File: config.mk
export PLATFORM = asap7
export DESIGN_NAME = ntt_bitrev_stream_reorder
export DESIGN_NICKNAME = d
export VERILOG_FILES = /design/src/rtl/ntt_bitrev_stream_reorder.sv
export SDC_FILE = /design/constraint.sdc
export NUM_CORES = 1
export LEC_CHECK = 0
export CORE_ASPECT_RATIO = 1.5
export CORE_MARGIN = 1
export CORE_UTILIZATION = 55
export CORNER = TC
export CTS_CLUSTER_DIAMETER = 5
export CTS_CLUSTER_SIZE = 24
export DETAILED_ROUTE_END_ITERATION = 7
export DONT_BUFFER_PORTS = 1
export PLACE_DENSITY = 0.77
export SYNTH_ARGS = -nofsm -noshare
export SYNTH_HDL_FRONTEND = slang
export SYNTH_SLANG_ARGS = --single-unit
File: constraint.sdc
# times in ps, capacitances in fF
create_clock -name clk -period 385 [get_ports clk]
set_input_delay 19.25 -clock clk [delete_from_list [all_inputs] [get_ports clk]]
set_output_delay 19.25 -clock clk [all_outputs]
set_load 2 [all_outputs]
File: src/rtl/ntt_bitrev_stream_reorder.sv
// Streaming bit-reverse reorder buffer: natural-order frames in, bit-reversed frames out.
// Latency: out_valid rises the cycle after the last (N-1th) input of a frame is accepted.
// Backpressure: ping-pong banks absorb up to 2N samples; in_ready drops while the write bank is full.
//
// Ports:
//   clk, rst              : single clock, synchronous active-high reset
//   in_valid/in_ready     : input handshake, in_data carries natural-order coefficients
//   out_valid/out_ready   : output handshake, out_data carries bit-reversed-order coefficients
//   out_last              : marks the final sample of each output frame
module ntt_bitrev_stream_reorder #(
    parameter int DATA_W = 8,
    parameter int LOG_N  = 3
) (
    input  logic              clk,
    input  logic              rst,
    input  logic              in_valid,
    output logic              in_ready,
    input  logic [DATA_W-1:0] in_data,
    output logic              out_valid,
    input  logic              out_ready,
    output logic [DATA_W-1:0] out_data,
    output logic              out_last
);
    localparam int N = 1 << LOG_N;
    localparam logic [LOG_N-1:0] LAST_IDX = '1;

    // Two coefficient banks; contents are deliberately left unreset.
    logic [DATA_W-1:0] r_mem [2][N];

    logic [1:0]       r_full;
    logic             r_wbank;
    logic             r_rbank;
    logic [LOG_N-1:0] r_wcnt;
    logic [LOG_N-1:0] r_rcnt;

    logic             w_in_xfer;
    logic             w_out_xfer;
    logic             w_wr_wrap;
    logic             w_rd_wrap;
    logic [LOG_N-1:0] w_rd_addr;

    // Read address is the read counter with its bits mirrored.
    always_comb begin
        w_rd_addr = '0;
        for (int i = 0; i < LOG_N; i++) begin
            w_rd_addr[i] = r_rcnt[LOG_N-1-i];
        end
    end

    // All outputs depend on registered state only.
    assign in_ready  = !r_full[r_wbank];
    assign out_valid = r_full[r_rbank];
    assign out_data  = out_valid ? r_mem[r_rbank][w_rd_addr] : '0;
    assign out_last  = out_valid && (r_rcnt == LAST_IDX);

    assign w_in_xfer  = in_valid && in_ready;
    assign w_out_xfer = out_valid && out_ready;
    assign w_wr_wrap  = w_in_xfer && (r_wcnt == LAST_IDX);
    assign w_rd_wrap  = w_out_xfer && (r_rcnt == LAST_IDX);

    always_ff @(posedge clk) begin
        if (w_in_xfer) begin
            r_mem[r_wbank][r_wcnt] <= in_data;
        end
    end

    // Write and read sides always own different banks' flag transitions,
    // so a set on one bank and a clear on the other can land together.
    always_ff @(posedge clk) begin
        if (rst) begin
            r_full  <= 2'b00;
            r_wbank <= 1'b0;
            r_rbank <= 1'b0;
            r_wcnt  <= '0;
            r_rcnt  <= '0;
        end else begin
            if (w_in_xfer) begin
                r_wcnt <= r_wcnt + 1'b1;
            end
            if (w_wr_wrap) begin
                r_full[r_wbank] <= 1'b1;
                r_wbank         <= ~r_wbank;
            end
            if (w_out_xfer) begin
                r_rcnt <= r_rcnt + 1'b1;
            end
            if (w_rd_wrap) begin
                r_full[r_rbank] <= 1'b0;
                r_rbank         <= ~r_rbank;
            end
        end
    end

endmodule
==> tab_implementation.tex, run 1 <==
\begin{tabular}{lr}
\hline
Metric & Value \\
\hline
\multicolumn{2}{l}{\textbf{Route}} \\
\quad Total via count after detailed routing & between 6k and 7k \\
\quad Drc violations & 0 \\
\quad Number of iterations in the first detailed-routing pass & 3 \\
\quad Average wire length per cell after detail routing & 2.167 um \\
\quad M2 Routed Length & 693 um \\
\quad Routed wire length & 1.851 mm \\
\quad Remaining number of nets flagged by the antenna check after routing & 0 \\
\quad WL M4 & 124 um \\
\quad Routed M3 length & 1.003 mm \\
\quad Starting DRT DRC Count & 167 \\
\quad Via/cell ratio & 7.259 \\
\multicolumn{2}{l}{\textbf{Worst setup path}} \\
\quad Flop-to-flop setup slack & 53 ps \\
\quad Beginning of the worst register-to-register path & r\_wcnt[0] \\
\quad Worst reg2reg endpoint & r\_mem[1][38] \\
\quad Setup crit start kind & flip-flop \\
\quad Arrival time reported for the critical path endpoint & roughly 360 ps \\
\quad Critical setup path kind & flip-flop to output pin \\
\quad Number of cell instances on the worst register-to-register path & 6 \\
\quad Required time at the worst-slack endpoint & 366 ps \\
\quad Crit path capture type & output pin \\
\quad CP Max Fanout & 64 \\
\multicolumn{2}{l}{\textbf{Layout}} \\
\quad Area grow syn2layout & 8.152\% \\
\quad Area occupied by registers & 40.55 um\^{}2 \\
\quad Count of filler cells inserted in the layout & just under 900 \\
\quad Non-Filler Instances & 854 \\
\quad ANT cells & 0 \\
\quad Fraction of layout instances using a drive strength above 1 & between 30\% and 40\% \\
\quad Number of nets in the final layout & 736 \\
\quad Area of the multi-input gates & between 40 and 50 um\^{}2 \\
\multicolumn{2}{l}{\textbf{Placement}} \\
\quad Placed Instances & $\sim$800 \\
\quad Final weighted congestion in routability-driven placement & approximately 0.55 \\
\quad DPL Wire Length & 1.226 mm \\
\quad Number of input and output port buffers inserted & 0 \\
\quad DP Worst Slack & about 79 ps \\
\multicolumn{2}{l}{\textbf{Floorplan}} \\
\quad Standard-cell row count & 59 \\
\quad Overall die width & between 10 and 15 um \\
\quad Starting density of the core & 55.65\% \\
\quad Die Y & roughly 18 um \\
\quad Total Die Area & 229.9 um\^{}2 \\
\quad Number of primary I/O pins & 23 \\
\quad Core region area & 170.3 um\^{}2 \\
\multicolumn{2}{l}{\textbf{Synthesis}} \\
\quad Post-synthesis adder-cell area fraction & 0\% \\
\quad Total nets after synthesis & 726 \\
\quad Most used standard cell by instance count after synthesis & DFFHQNx1 \\
\quad Share of Yosys cell area claimed by the top area cell type & 42.76\% \\
\quad Fraction of the yosys area taken by sequential cells & 42.76\% \\
\quad Largest area contributor in the netlist & DFFHQNx1 \\
\quad Post-synthesis simple-gate area fraction & 23.32\% \\
\quad Total standard cell area after synthesis & 94.79 um\^{}2 \\
\quad Share of synthesized registers carrying an async set or reset & 0\% \\
\quad Area contributors post-synth & DFFHQNx1, AO21x1, NAND2x1 \\
\quad Number of warnings printed during yosys synthesis & 1 \\
\quad FF+latch count, synth & roughly 140 \\
\quad Top cells by instance count after synthesis & DFFHQNx1, AO21x1, NAND2x1, NOR2x1, OA21x2 \\
\quad Main combinational cell family by area after synthesis & compound AO/OA/AOI/OAI gates \\
\quad Mean area per synthesized cell & between 0.1 and 0.15 um\^{}2 \\
\quad Main flop type after synthesis & DFFHQNx1 \\
\quad XOR/XNOR share of the synthesized area & 0.6768\% \\
\quad Distinct cell type count after synthesis & 33 \\
\quad Area fraction in compound gates after synthesis & approximately a quarter \\
\quad Synth Instances & 714 \\
\multicolumn{2}{l}{\textbf{STA}} \\
\quad Hold WS & approximately 2.4 ps \\
\quad Worst setup slack after layout & 1.522 ps \\
\quad Minimum clock period after layout & between 300 and 400 ps \\
\quad Setup tns final & 0 ps \\
\quad Setup repair after global routing missed its margin & false \\
\quad Highest achievable clock rate & 2608 MHz \\
\quad Share of the clock period used by the worst path after layout & between 90\% and 100\% \\
\quad Final count of hold timing violations & 0 \\
\quad Actual transition at the worst max-transition pin & 158.9 ps \\
\quad Final-report max-slew violation count & 0 \\
\quad Final Skew & 5.649 ps \\
\quad Tightest slew margin relative to the limit & 50.36\% \\
\quad Setup violations, final & 0 \\
\multicolumn{2}{l}{\textbf{Power}} \\
\quad Comb power frac & 16.5\% \\
\quad LEAKAGE & 94.64 nW \\
\quad Largest voltage drop on the vdd net & approximately 5000 uV \\
\quad Total power density per cell area & 11890 mW/mm\^{}2 \\
\quad Switching part of the total & 21.92\% \\
\quad Relative contribution of the clock network to total power & 39.3\% \\
\quad Fraction of power consumed by sequential logic & 44.2\% \\
\quad Switch Pwr & 0.0002671 W \\
\quad Total internal power & 0.0009513 W \\
\multicolumn{2}{l}{\textbf{Global routing}} \\
\quad GRT Resource Usage Total & around 10\% \\
\quad Maximum number of pins on one net before global-route repair & 65 \\
\quad Number of global-route vias before repair & 5817 \\
\quad First-pass GRT wire length & 2.918 mm \\
\quad Total gr overflow & 0 \\
\multicolumn{2}{l}{\textbf{Clock tree}} \\
\quad CTS tree & done \\
\quad Largest buffer count on any clock path & 2 \\
\quad Cts bufs inserted & 17 \\
\quad Number of post-CTS setup repair buffers & 0 \\
\quad \# clock sinks & 139 \\
\quad H-tree levels & 4 \\
\quad Clock latency on the worst-skew pair & 83 ps \\
\quad Cell at the root of the clock tree & BUFx4 \\
\quad Clock transition at the register clock pins on the worst setup and hold paths after CTS & 15 ps \\
\multicolumn{2}{l}{\textbf{Min path}} \\
\quad Worst-case hold path end point & r\_mem[1][42] \\
\quad Class of the most critical hold timing path & input port to flip-flop \\
\quad Worst hold path depth & 3 \\
\quad Hold wc startpoint & in\_data[2] \\
\multicolumn{2}{l}{\textbf{Run status}} \\
\quad Status & finished, final reports clean \\
\multicolumn{2}{l}{\textbf{Flow run}} \\
\quad Number of violations of the max-capacitance limit & 0 \\
\hline
\end{tabular}
[state kept, by name, indices dropped and copies added (netlist names), named ones only]
signal	count
r_full	2
r_mem	128
r_rbank	1
r_rcnt	3
r_wbank	1
r_wcnt	3
[worst max-delay path, cell delays in order (launching register included)]
cell and delay [ps]:
DFFHQNx2 65, INVx2 12, BUFx10 28, NAND2x1 17
OA211x2 44, OR4x1 42, AO22x2 32
[logic make-up (layout without fill, tap and decap cells)]
kind of cell              Yosys count  count (layout)
AOI/OAI and AO/OA                 233             233
xor gates and xnor gates            4               4
buffers and inverters             100             122
DFF                               139             139
and+or+nand+nor                   238             238
[power by group through the flow]
stage / Clock [W] / Combinational (W) / Sequential [W]
final: 0.000479 / 0.000201 / 0.000538
after global placement: 0 / 0.000179 / 0.000550
after CTS: 0.000480 / 0.000200 / 0.000539
after floorplan: 0 / 0.000174 / 0.000547
after detailed placement: 0 / 0.000181 / 0.000551
after global routing: 0.000494 / 0.000210 / 0.000540
[layer usage]
| layer | vias to the layer above | GRT usage, % | share of wire (%) |
|---|---|---|---|
| M7 | - | 0 | 0 |
| M6 | 0 | 0 | 0 |
| M5 | 0 | 2.405 | 1.6 |
| M4 | 22 | 2.376 | 6.7 |
| M3 | 285 | 22.44 | 54 |
| M2 | 3459 | 21.29 | 37 |
| M1 | 2433 | - | - |
[what timing repair did]
item | in CTS | in global routing
resized for setup | 0 | 6
hold buffers | 40 | 1
setup endpoints to repair | 0 | 8
hold endpoints to repair | 139 | 1
[worst max-delay path by stage]
stage | cells after the start | to | slack, ps
2_1_floorplan | 7 | r_mem[0][6] | 130
3_3_place_gp | 5 | r_mem[1][39] | 86
3_5_place_dp | 5 | r_mem[1][36] | 79
4_1_cts | 6 | out_data[7] | 4
5_1_grt | 5 | out_data[2] | 0.2
6_report | 6 | out_data[7] | 2
[layout make-up]
class                   count  share of cell area [%]
clock buffers              31                   5.846
inverters                  44                   1.991
repair buffers             47                   3.655
multi-input cells         475                   45.60
well taps                 118                   3.357
flip-flops and latches    139                   39.55
[cell usage in the layout (no fill, tap or decap), drive strengths merged, types with 2 or more instances in the layout]
| master | instances |
|---|---|
| AO22 | 16 |
| AND2 | 46 |
| NOR2 | 74 |
| NAND2 | 82 |
| OA211 | 31 |
| AND3 | 15 |
| AOI221 | 8 |
| AOI21 | 2 |
| XNOR2 | 4 |
| OR4 | 8 |
| INV | 44 |
| DFFHQN | 139 |
| AND5 | 3 |
| BUF | 78 |
| AND4 | 7 |
| AO221 | 2 |
| AO21 | 121 |
| OA21 | 51 |
[metrics by stage]
stage / total power, W / utilization, % / instance area, um^2
global placement: 0.0007285 / 54.80 / 93.34
CTS: 0.001219 / 60.03 / 102.3
detailed placement: 0.0007314 / 54.80 / 93.34
finish: 0.001218 / 60.19 / 102.5
global route: 0.001244 / 60.19 / 102.5
floorplan: 0.0007210 / - / 94.78
Power figures use the tool's default switching activity.
==> run 2, diff against run 1 <==
MAX_ROUTING_LAYER = M5   (was default)
==> run 2 against run 1 <==
The run now ends with setup timing unresolved. Via count shrank 1.1%. Count of clock-buffer cells in the layout shrank 3. Non-clock buffer count is 1 lower. First-iteration DRC count fell by 27%. Register-to-register slack better by 13 ps. Die area unchanged. Global-route usage up 3.0 points. Maximum frequency is 1.8% lower. Core utilization increased by 0.30 points. Critical path depth stayed put. Hold slack worse by 0.14 ps. Sequential cell count did not move. Critical path type unchanged. Critical endpoint is now out_data[6]. Largest power group unchanged. Highest routed layer unchanged.
==> tab_implementation.tex, run 2 (synthesis results as in run 1) <==
\begin{tabular}{lr}
\hline
Metric & Value \\
\hline
\multicolumn{2}{l}{\textbf{Worst setup path}} \\
\quad Arrival time reported for the critical path endpoint & 371 ps (+7 ps) \\
\quad Crit path capture type & output pin \\
\quad Number of cell instances on the worst register-to-register path & 5 (-1) \\
\quad Flop-to-flop setup slack & 66 ps (+13 ps) \\
\quad Beginning of the worst register-to-register path & r\_wcnt[0] \\
\quad Setup crit start kind & flip-flop \\
\quad Worst reg2reg endpoint & r\_mem[1][37] \\
\quad Critical setup path kind & flip-flop to output pin \\
\quad CP Max Fanout & 64 (unchanged) \\
\quad CP max stage delay & 69 ps (+4 ps) \\
\quad Most common cell type on the critical path & AO22x1 \\
\quad Slowest CP cell & DFFHQNx2 \\
\quad Cell breakdown of the critical path & BUFx12f -> AND2x2 -> AO21x1 -> AO22x1 -> AOI221x1 -> AO22x1 \\
\quad Required time at the worst-slack endpoint & 366 ps (about the same) \\
\multicolumn{2}{l}{\textbf{Layout}} \\
\quad Area of the multi-input gates & 46.82 um\^{}2 (+0.16\%) \\
\quad ANT cells & 0 (unchanged) \\
\quad Largest Register & r\_mem \\
\quad Count of filler cells inserted in the layout & 866 (-0.80\%) \\
\quad Final std cell area, no fill & 103.0 um\^{}2 (+0.50\%) \\
\quad Fraction of layout instances using a drive strength above 1 & 30.98\% (+0.27 points) \\
\quad Number of nets in the final layout & 735 (-0.14\%) \\
\quad Top Registers & r\_mem (128), r\_rcnt (3), r\_wcnt (3) \\
\quad Most frequent cells in the layout & DFFHQNx1, AO21x1, NAND2x1 \\
\quad Most common cell after layout, fill and taps aside & DFFHQNx1 \\
\quad Number of flip-flops in the largest register & 128 (unchanged) \\
\quad Area occupied by registers & 40.55 um\^{}2 (unchanged) \\
\quad Area grow syn2layout & 8.690\% \\
\multicolumn{2}{l}{\textbf{STA}} \\
\quad Final count of hold timing violations & 0 (unchanged) \\
\quad Final-report max-slew violation count & 0 (unchanged) \\
\quad Final Skew & 4.722 ps (-0.9264 ps) \\
\quad Actual transition at the worst max-transition pin & 160.7 ps (+1.867 ps) \\
\quad Share of the clock period used by the worst path after layout & 101.4\% (+1.8 points) \\
\quad Minimum clock period after layout & 390.4 ps (+6.929 ps) \\
\quad Highest achievable clock rate & 2561 MHz (-1.8\%) \\
\quad Setup violations, final & 5 (+5) \\
\quad Tightest slew margin relative to the limit & 49.78\% (-0.58 points) \\
\quad Worst setup slack after layout & -5.408 ps (-6.929 ps) \\
\multicolumn{2}{l}{\textbf{Placement}} \\
\quad DPL Wire Length & 1.232 mm (+0.51\%) \\
\quad Placed Instance Area & 93.34 um\^{}2 (unchanged) \\
\quad Number of input and output port buffers inserted & 0 (unchanged) \\
\quad DP Worst Slack & 74.73 ps (-4.509 ps) \\
\quad Final weighted congestion in routability-driven placement & 0.5907 (+8.0\%) \\
\multicolumn{2}{l}{\textbf{Route}} \\
\quad M2 Routed Length & 712 um (+2.7\%) \\
\quad Average wire length per cell after detail routing & 2.164 um (-0.16\%) \\
\quad WL M4 & 123 um (-0.81\%) \\
\quad Starting DRT DRC Count & 122 (-27\%) \\
\quad Total via count after detailed routing & 6133 (-1.1\%) \\
\quad Number of iterations in the first detailed-routing pass & 4 (+1) \\
\quad Remaining number of nets flagged by the antenna check after routing & 0 (unchanged) \\
\quad Routed wire length & 1.848 mm (-0.16\%) \\
\quad Drc violations & 0 (unchanged) \\
\quad Routed M3 length & 992 um (-1.1\%) \\
\quad Via/cell ratio & 7.181 (-1.1\%) \\
\multicolumn{2}{l}{\textbf{Min path}} \\
\quad Class of the most critical hold timing path & input port to flip-flop \\
\quad Worst-case hold path end point & r\_rcnt[2] \\
\quad Worst hold path depth & 5 (+2) \\
\quad Hold wc startpoint & rst \\
\multicolumn{2}{l}{\textbf{Clock tree}} \\
\quad H-tree levels & 4 (unchanged) \\
\quad Clock latency on the worst-skew pair & 84 ps (about the same) \\
\quad CTS tree & done \\
\quad Clock transition at the register clock pins on the worst setup and hold paths after CTS & 15 ps (about the same) \\
\quad \# clock sinks & 139 (unchanged) \\
\quad Cts bufs inserted & 17 (unchanged) \\
\quad Largest buffer count on any clock path & 2 (unchanged) \\
\quad Cell at the root of the clock tree & BUFx4 \\
\multicolumn{2}{l}{\textbf{Global routing}} \\
\quad GRT Resource Usage Total & 13.02\% (+3.0 points) \\
\quad Maximum number of pins on one net before global-route repair & 65 (unchanged) \\
\quad First-pass GRT wire length & 2.895 mm (-0.79\%) \\
\quad Total gr overflow & 0 (unchanged) \\
\quad Number of global-route vias before repair & 5851 (+0.58\%) \\
\multicolumn{2}{l}{\textbf{Floorplan}} \\
\quad Standard-cell row count & 59 (unchanged) \\
\quad Die Y & 18.08 um (unchanged) \\
\quad Number of primary I/O pins & 23 (unchanged) \\
\quad Total Die Area & 229.9 um\^{}2 (unchanged) \\
\quad Overall die width & 12.72 um (unchanged) \\
\quad Core region area & 170.3 um\^{}2 (unchanged) \\
\quad Starting density of the core & 55.65\% (unchanged) \\
\multicolumn{2}{l}{\textbf{Run status}} \\
\quad Violated checks & setup timing \\
\quad Status & finished with violations \\
\multicolumn{2}{l}{\textbf{Flow run}} \\
\quad Number of violations of the max-capacitance limit & 0 (unchanged) \\
\multicolumn{2}{l}{\textbf{Power}} \\
\quad LEAKAGE & 95.78 nW (+1.2\%) \\
\quad Total power density per cell area & 12050 mW/mm\^{}2 (+1.4\%) \\
\quad Largest voltage drop on the vdd net & 4744 uV (-5.2\%) \\
\hline
\end{tabular}
## run 2: cell count changes in the layout (fill, tap and decap cells not counted)
cell | before | now
BUFx10 | 23 | 21
BUFx12f | 0 | 1
AO22x2 | 1 | 2
NAND2x1 | 78 | 77
BUFx16f | 0 | 1
BUFx4f | 5 | 2
INVx3 | 1 | 4
NAND2x2 | 4 | 5
BUFx24 | 2 | 3
BUFx2 | 43 | 41
AO22x1 | 15 | 14
INVx5 | 1 | 2
## run 2: repair_timing
item                                   CTS  global route
setup endpoints to repair                0             8
setup buffers                            0             0
endpoints found under the hold margin  139             5
resized for setup                        0            11
hold buffers                            38             2
## run 2: worst max-delay path: cells and delay by family, from the launching register on
| kind | cells | cell delay [ps] |
|---|---|---|
| simple gates | 1 | 43 |
| buf+inv | 1 | 29 |
| compound gates | 4 | 110 |
| flops | 1 | 69 |
## run 2: report_power, final
group | internal (W) | total, W | switching [W]
Sequential | 0.000507 | 0.000538 | 0.0000311
Combinational | 0.000130 | 0.000203 | 0.0000721
Clock | 0.000329 | 0.000501 | 0.000172
## run 2: worst max path at each step
stage,end,cells past startpoint
final,out_data[6],6
after CTS,out_data[4],4
after global placement,r_mem[1][38],5
after floorplan,r_mem[0][6],7
after detailed placement,r_mem[1][37],5
after global routing,out_data[0],6
## run 2: final cells by class
type	count	share of cell area (%)
clock inverters	4	0.3114
multi-input cells	475	45.44
clock buffers	28	5.831
repair buffers	46	3.736
flip-flops and latches	139	39.36
inverters	44	1.981
well taps	118	3.340
## run 2: through the flow
stage	util, %	instances	hold slack (ps)	TNS, ps	total power (W)
floorplan	-	714	16.12	0	0.0007210
global placement	54.80	782	17.21	0	0.0007286
detailed placement	54.80	782	17.42	0	0.0007312
CTS	60.14	852	0.5262	0	0.001242
global route	60.49	854	0.09670	-83.15	0.001267
finish	60.49	854	2.261	-18.10	0.001241
## run 2: metal layers
layer | share of wire [%] | global-route usage, %
M3 | 54 | 22.12
M2 | 39 | 21.40
M5 | 1.1 | 2.052
M6 | 0 | -
M4 | 6.7 | 2.634
M7 | 0 | -
==> run 3, diff against run 2 <==
RECOVER_POWER = 100   (was default)
==> run 3 against run 2 <==
Cell area is 0.91% lower. Sequential cell count is the same. Clock skew rose by 0.32 ps. Combinational power about the same. The flow still finishes with violations (setup timing). Sequential power barely moved. Critical path type unchanged. Die area did not move.
==> tab_implementation.tex, run 3 (synthesis results as in run 1) <==
\begin{tabular}{lr}
\hline
Metric & Value \\
\hline
\multicolumn{2}{l}{\textbf{Worst setup path}} \\
\quad Setup crit start kind & flip-flop \\
\quad Required time at the worst-slack endpoint & 366 ps (about the same) \\
\quad Worst reg2reg endpoint & r\_full[0] \\
\quad Cell breakdown of the critical path & BUFx12f -> AND2x2 -> AO21x1 -> AO22x1 -> AOI221x1 -> AO22x1 \\
\quad CP top delay family & compound AO/OA/AOI/OAI gates \\
\quad Arrival time reported for the critical path endpoint & 372 ps (about the same) \\
\quad CP max stage delay & 69 ps (about the same) \\
\quad Crit path capture type & output pin \\
\quad Flop-to-flop setup slack & 51 ps (-15 ps) \\
\quad Worst Path Buf+Inv & 1 (unchanged) \\
\quad Number of cell instances on the worst register-to-register path & 6 (+1) \\
\quad Most common cell type on the critical path & AO22x1 \\
\quad Beginning of the worst register-to-register path & r\_wbank \\
\quad CP Max Fanout & 64 (unchanged) \\
\quad Slowest CP cell & DFFHQNx2 \\
\quad Critical setup path kind & flip-flop to output pin \\
\multicolumn{2}{l}{\textbf{Floorplan}} \\
\quad Die Y & 18.08 um (unchanged) \\
\quad Standard-cell row count & 59 (unchanged) \\
\quad Total Die Area & 229.9 um\^{}2 (unchanged) \\
\quad Number of primary I/O pins & 23 (unchanged) \\
\quad Core region area & 170.3 um\^{}2 (unchanged) \\
\quad Overall die width & 12.72 um (unchanged) \\
\quad Starting density of the core & 55.65\% (unchanged) \\
\multicolumn{2}{l}{\textbf{Layout}} \\
\quad Area occupied by registers & 40.55 um\^{}2 (unchanged) \\
\quad Top Registers & r\_mem (128), r\_rcnt (3), r\_wcnt (3) \\
\quad ANT cells & 0 (unchanged) \\
\quad Number of nets in the final layout & 735 (unchanged) \\
\quad Area grow syn2layout & 7.706\% \\
\quad Non-Filler Instances & 854 (unchanged) \\
\quad Largest Register & r\_mem \\
\quad Area of the multi-input gates & 45.94 um\^{}2 (-1.9\%) \\
\quad Fraction of layout instances using a drive strength above 1 & 30.03\% (-0.95 points) \\
\quad Final std cell area, no fill & 102.1 um\^{}2 (-0.91\%) \\
\quad Most frequent cells in the layout & DFFHQNx1, AO21x1, NAND2x1 \\
\quad Count of filler cells inserted in the layout & 875 (+1.0\%) \\
\quad Most common cell after layout, fill and taps aside & DFFHQNx1 \\
\quad Number of flip-flops in the largest register & 128 (unchanged) \\
\multicolumn{2}{l}{\textbf{Route}} \\
\quad Total via count after detailed routing & 6136 (+0.049\%) \\
\quad Remaining number of nets flagged by the antenna check after routing & 0 (unchanged) \\
\quad Routed wire length & 1.845 mm (-0.16\%) \\
\quad Average wire length per cell after detail routing & 2.160 um (-0.16\%) \\
\quad Via/cell ratio & 7.185 (about the same) \\
\quad Number of iterations in the first detailed-routing pass & 4 (unchanged) \\
\quad Drc violations & 0 (unchanged) \\
\quad Starting DRT DRC Count & 141 (+16\%) \\
\multicolumn{2}{l}{\textbf{Clock tree}} \\
\quad Cts bufs inserted & 17 (unchanged) \\
\quad Number of post-CTS setup repair buffers & 0 (unchanged) \\
\quad Clock transition at the register clock pins on the worst setup and hold paths after CTS & 15 ps (about the same) \\
\quad \# clock sinks & 139 (unchanged) \\
\quad CTS tree & done \\
\quad Largest buffer count on any clock path & 2 (unchanged) \\
\quad Clock latency on the worst-skew pair & 84 ps (about the same) \\
\quad Cell at the root of the clock tree & BUFx4 \\
\quad H-tree levels & 4 (unchanged) \\
\multicolumn{2}{l}{\textbf{Placement}} \\
\quad DPL Wire Length & 1.232 mm (unchanged) \\
\quad Number of input and output port buffers inserted & 0 (unchanged) \\
\quad Placed Instance Area & 93.34 um\^{}2 (unchanged) \\
\quad Placed Instances & 782 (unchanged) \\
\quad Final weighted congestion in routability-driven placement & 0.5907 (unchanged) \\
\multicolumn{2}{l}{\textbf{Power}} \\
\quad Largest voltage drop on the vdd net & 4746 uV (about the same) \\
\quad LEAKAGE & 94.77 nW (-1.1\%) \\
\quad Total power density per cell area & 12150 mW/mm\^{}2 (+0.86\%) \\
\multicolumn{2}{l}{\textbf{STA}} \\
\quad Highest achievable clock rate & 2557 MHz (-0.18\%) \\
\quad Setup violations, final & 5 (unchanged) \\
\quad Share of the clock period used by the worst path after layout & 101.6\% (+0.18 points) \\
\quad Actual transition at the worst max-transition pin & 158.8 ps (-1.943 ps) \\
\quad Final-report max-slew violation count & 0 (unchanged) \\
\quad Worst setup slack after layout & -6.114 ps (-0.7061 ps) \\
\quad Final count of hold timing violations & 0 (unchanged) \\
\quad Final Skew & 5.041 ps (+0.3190 ps) \\
\quad Tightest slew margin relative to the limit & 50.38\% (+0.61 points) \\
\quad Minimum clock period after layout & 391.1 ps (+0.7061 ps) \\
\quad Hold WS & 2.017 ps (-0.2446 ps) \\
\multicolumn{2}{l}{\textbf{Min path}} \\
\quad Worst-case hold path end point & r\_rcnt[2] \\
\quad Hold wc startpoint & rst \\
\quad Worst hold path depth & 5 (unchanged) \\
\quad Class of the most critical hold timing path & input port to flip-flop \\
\multicolumn{2}{l}{\textbf{Global routing}} \\
\quad Total gr overflow & 0 (unchanged) \\
\quad GRT Resource Usage Total & 13.02\% (unchanged) \\
\quad Maximum number of pins on one net before global-route repair & 65 (unchanged) \\
\quad Number of global-route vias before repair & 5851 (unchanged) \\
\quad First-pass GRT wire length & 2.895 mm (unchanged) \\
\multicolumn{2}{l}{\textbf{Flow run}} \\
\quad Number of violations of the max-capacitance limit & 0 (unchanged) \\
\multicolumn{2}{l}{\textbf{Run status}} \\
\quad Violated checks & setup timing \\
\quad Status & finished with violations \\
\hline
\end{tabular}
-- run 3: report_power, final --
part / internal [W] / switching (W)
logic: 0.000130 / 0.0000717
registers: 0.000507 / 0.0000309
clock network: 0.000329 / 0.000172
total: 0.000966 / 0.000275
-- run 3: final cells by class --
class / count / area share [%]
inverters: 44 / 1.999
repair buffers: 46 / 3.713
clock buffers: 28 / 5.884
multi-input cells: 475 / 45.00
clock inverters: 4 / 0.3142
flip-flops and latches: 139 / 39.72
well taps: 118 / 3.370
-- run 3: worst max-delay path by stage --
| stage | from | endpoint | depth (start not counted) |
|---|---|---|---|
| floorplan | r_wcnt[0] | r_mem[0][6] | 7 |
| global placement | r_wcnt[0] | r_mem[1][38] | 5 |
| finish | flip-flop | out_data[6] | 6 |
| detailed placement | r_wcnt[0] | r_mem[1][37] | 5 |
| CTS | r_rcnt[1] | out_data[4] | 4 |
| global route | flip-flop | out_data[0] | 6 |
-- run 3: timing repair --
action / in CTS / in global routing
endpoints found under the hold margin: 139 / 5
gates resized for setup: 0 / 11
setup endpoints to repair: 0 / 8
hold buffers: 38 / 2
-- run 3: per-layer routing --
metal | share of wire, % | up-vias | track usage [%] | wire length [um]
M1 | - | 2432 | - | -
M3 | 53 | 263 | 22.12 | 987
M4 | 7.2 | 22 | 2.634 | 133
M2 | 38 | 3419 | 21.40 | 702
M5 | 1.2 | 0 | 2.052 | 22
M7 | 0 | - | - | 0
M6 | 0 | 0 | - | 0
-- run 3: stage by stage --
step | utilization (%) | setup TNS [ps] | worst slack (ps) | total power (W)
final | 59.94 | -16.73 | -6.114 | 0.001241
after global routing | 59.94 | -83.15 | -16.29 | 0.001266
after CTS | 60.14 | 0 | 6.240 | 0.001242
after detailed placement | 54.80 | 0 | 74.73 | 0.0007312
after global placement | 54.80 | 0 | 84.85 | 0.0007286
after floorplan | - | 0 | 129.6 | 0.0007210
-- run 3: worst reg2reg max path: stages, from the launching register on --
cell and delay (ps):
DFFHQNx1 61, BUFx2 36, AND4x1 74, NAND2x1 71
AO221x1 50, BUFx2 20, INVx1 8
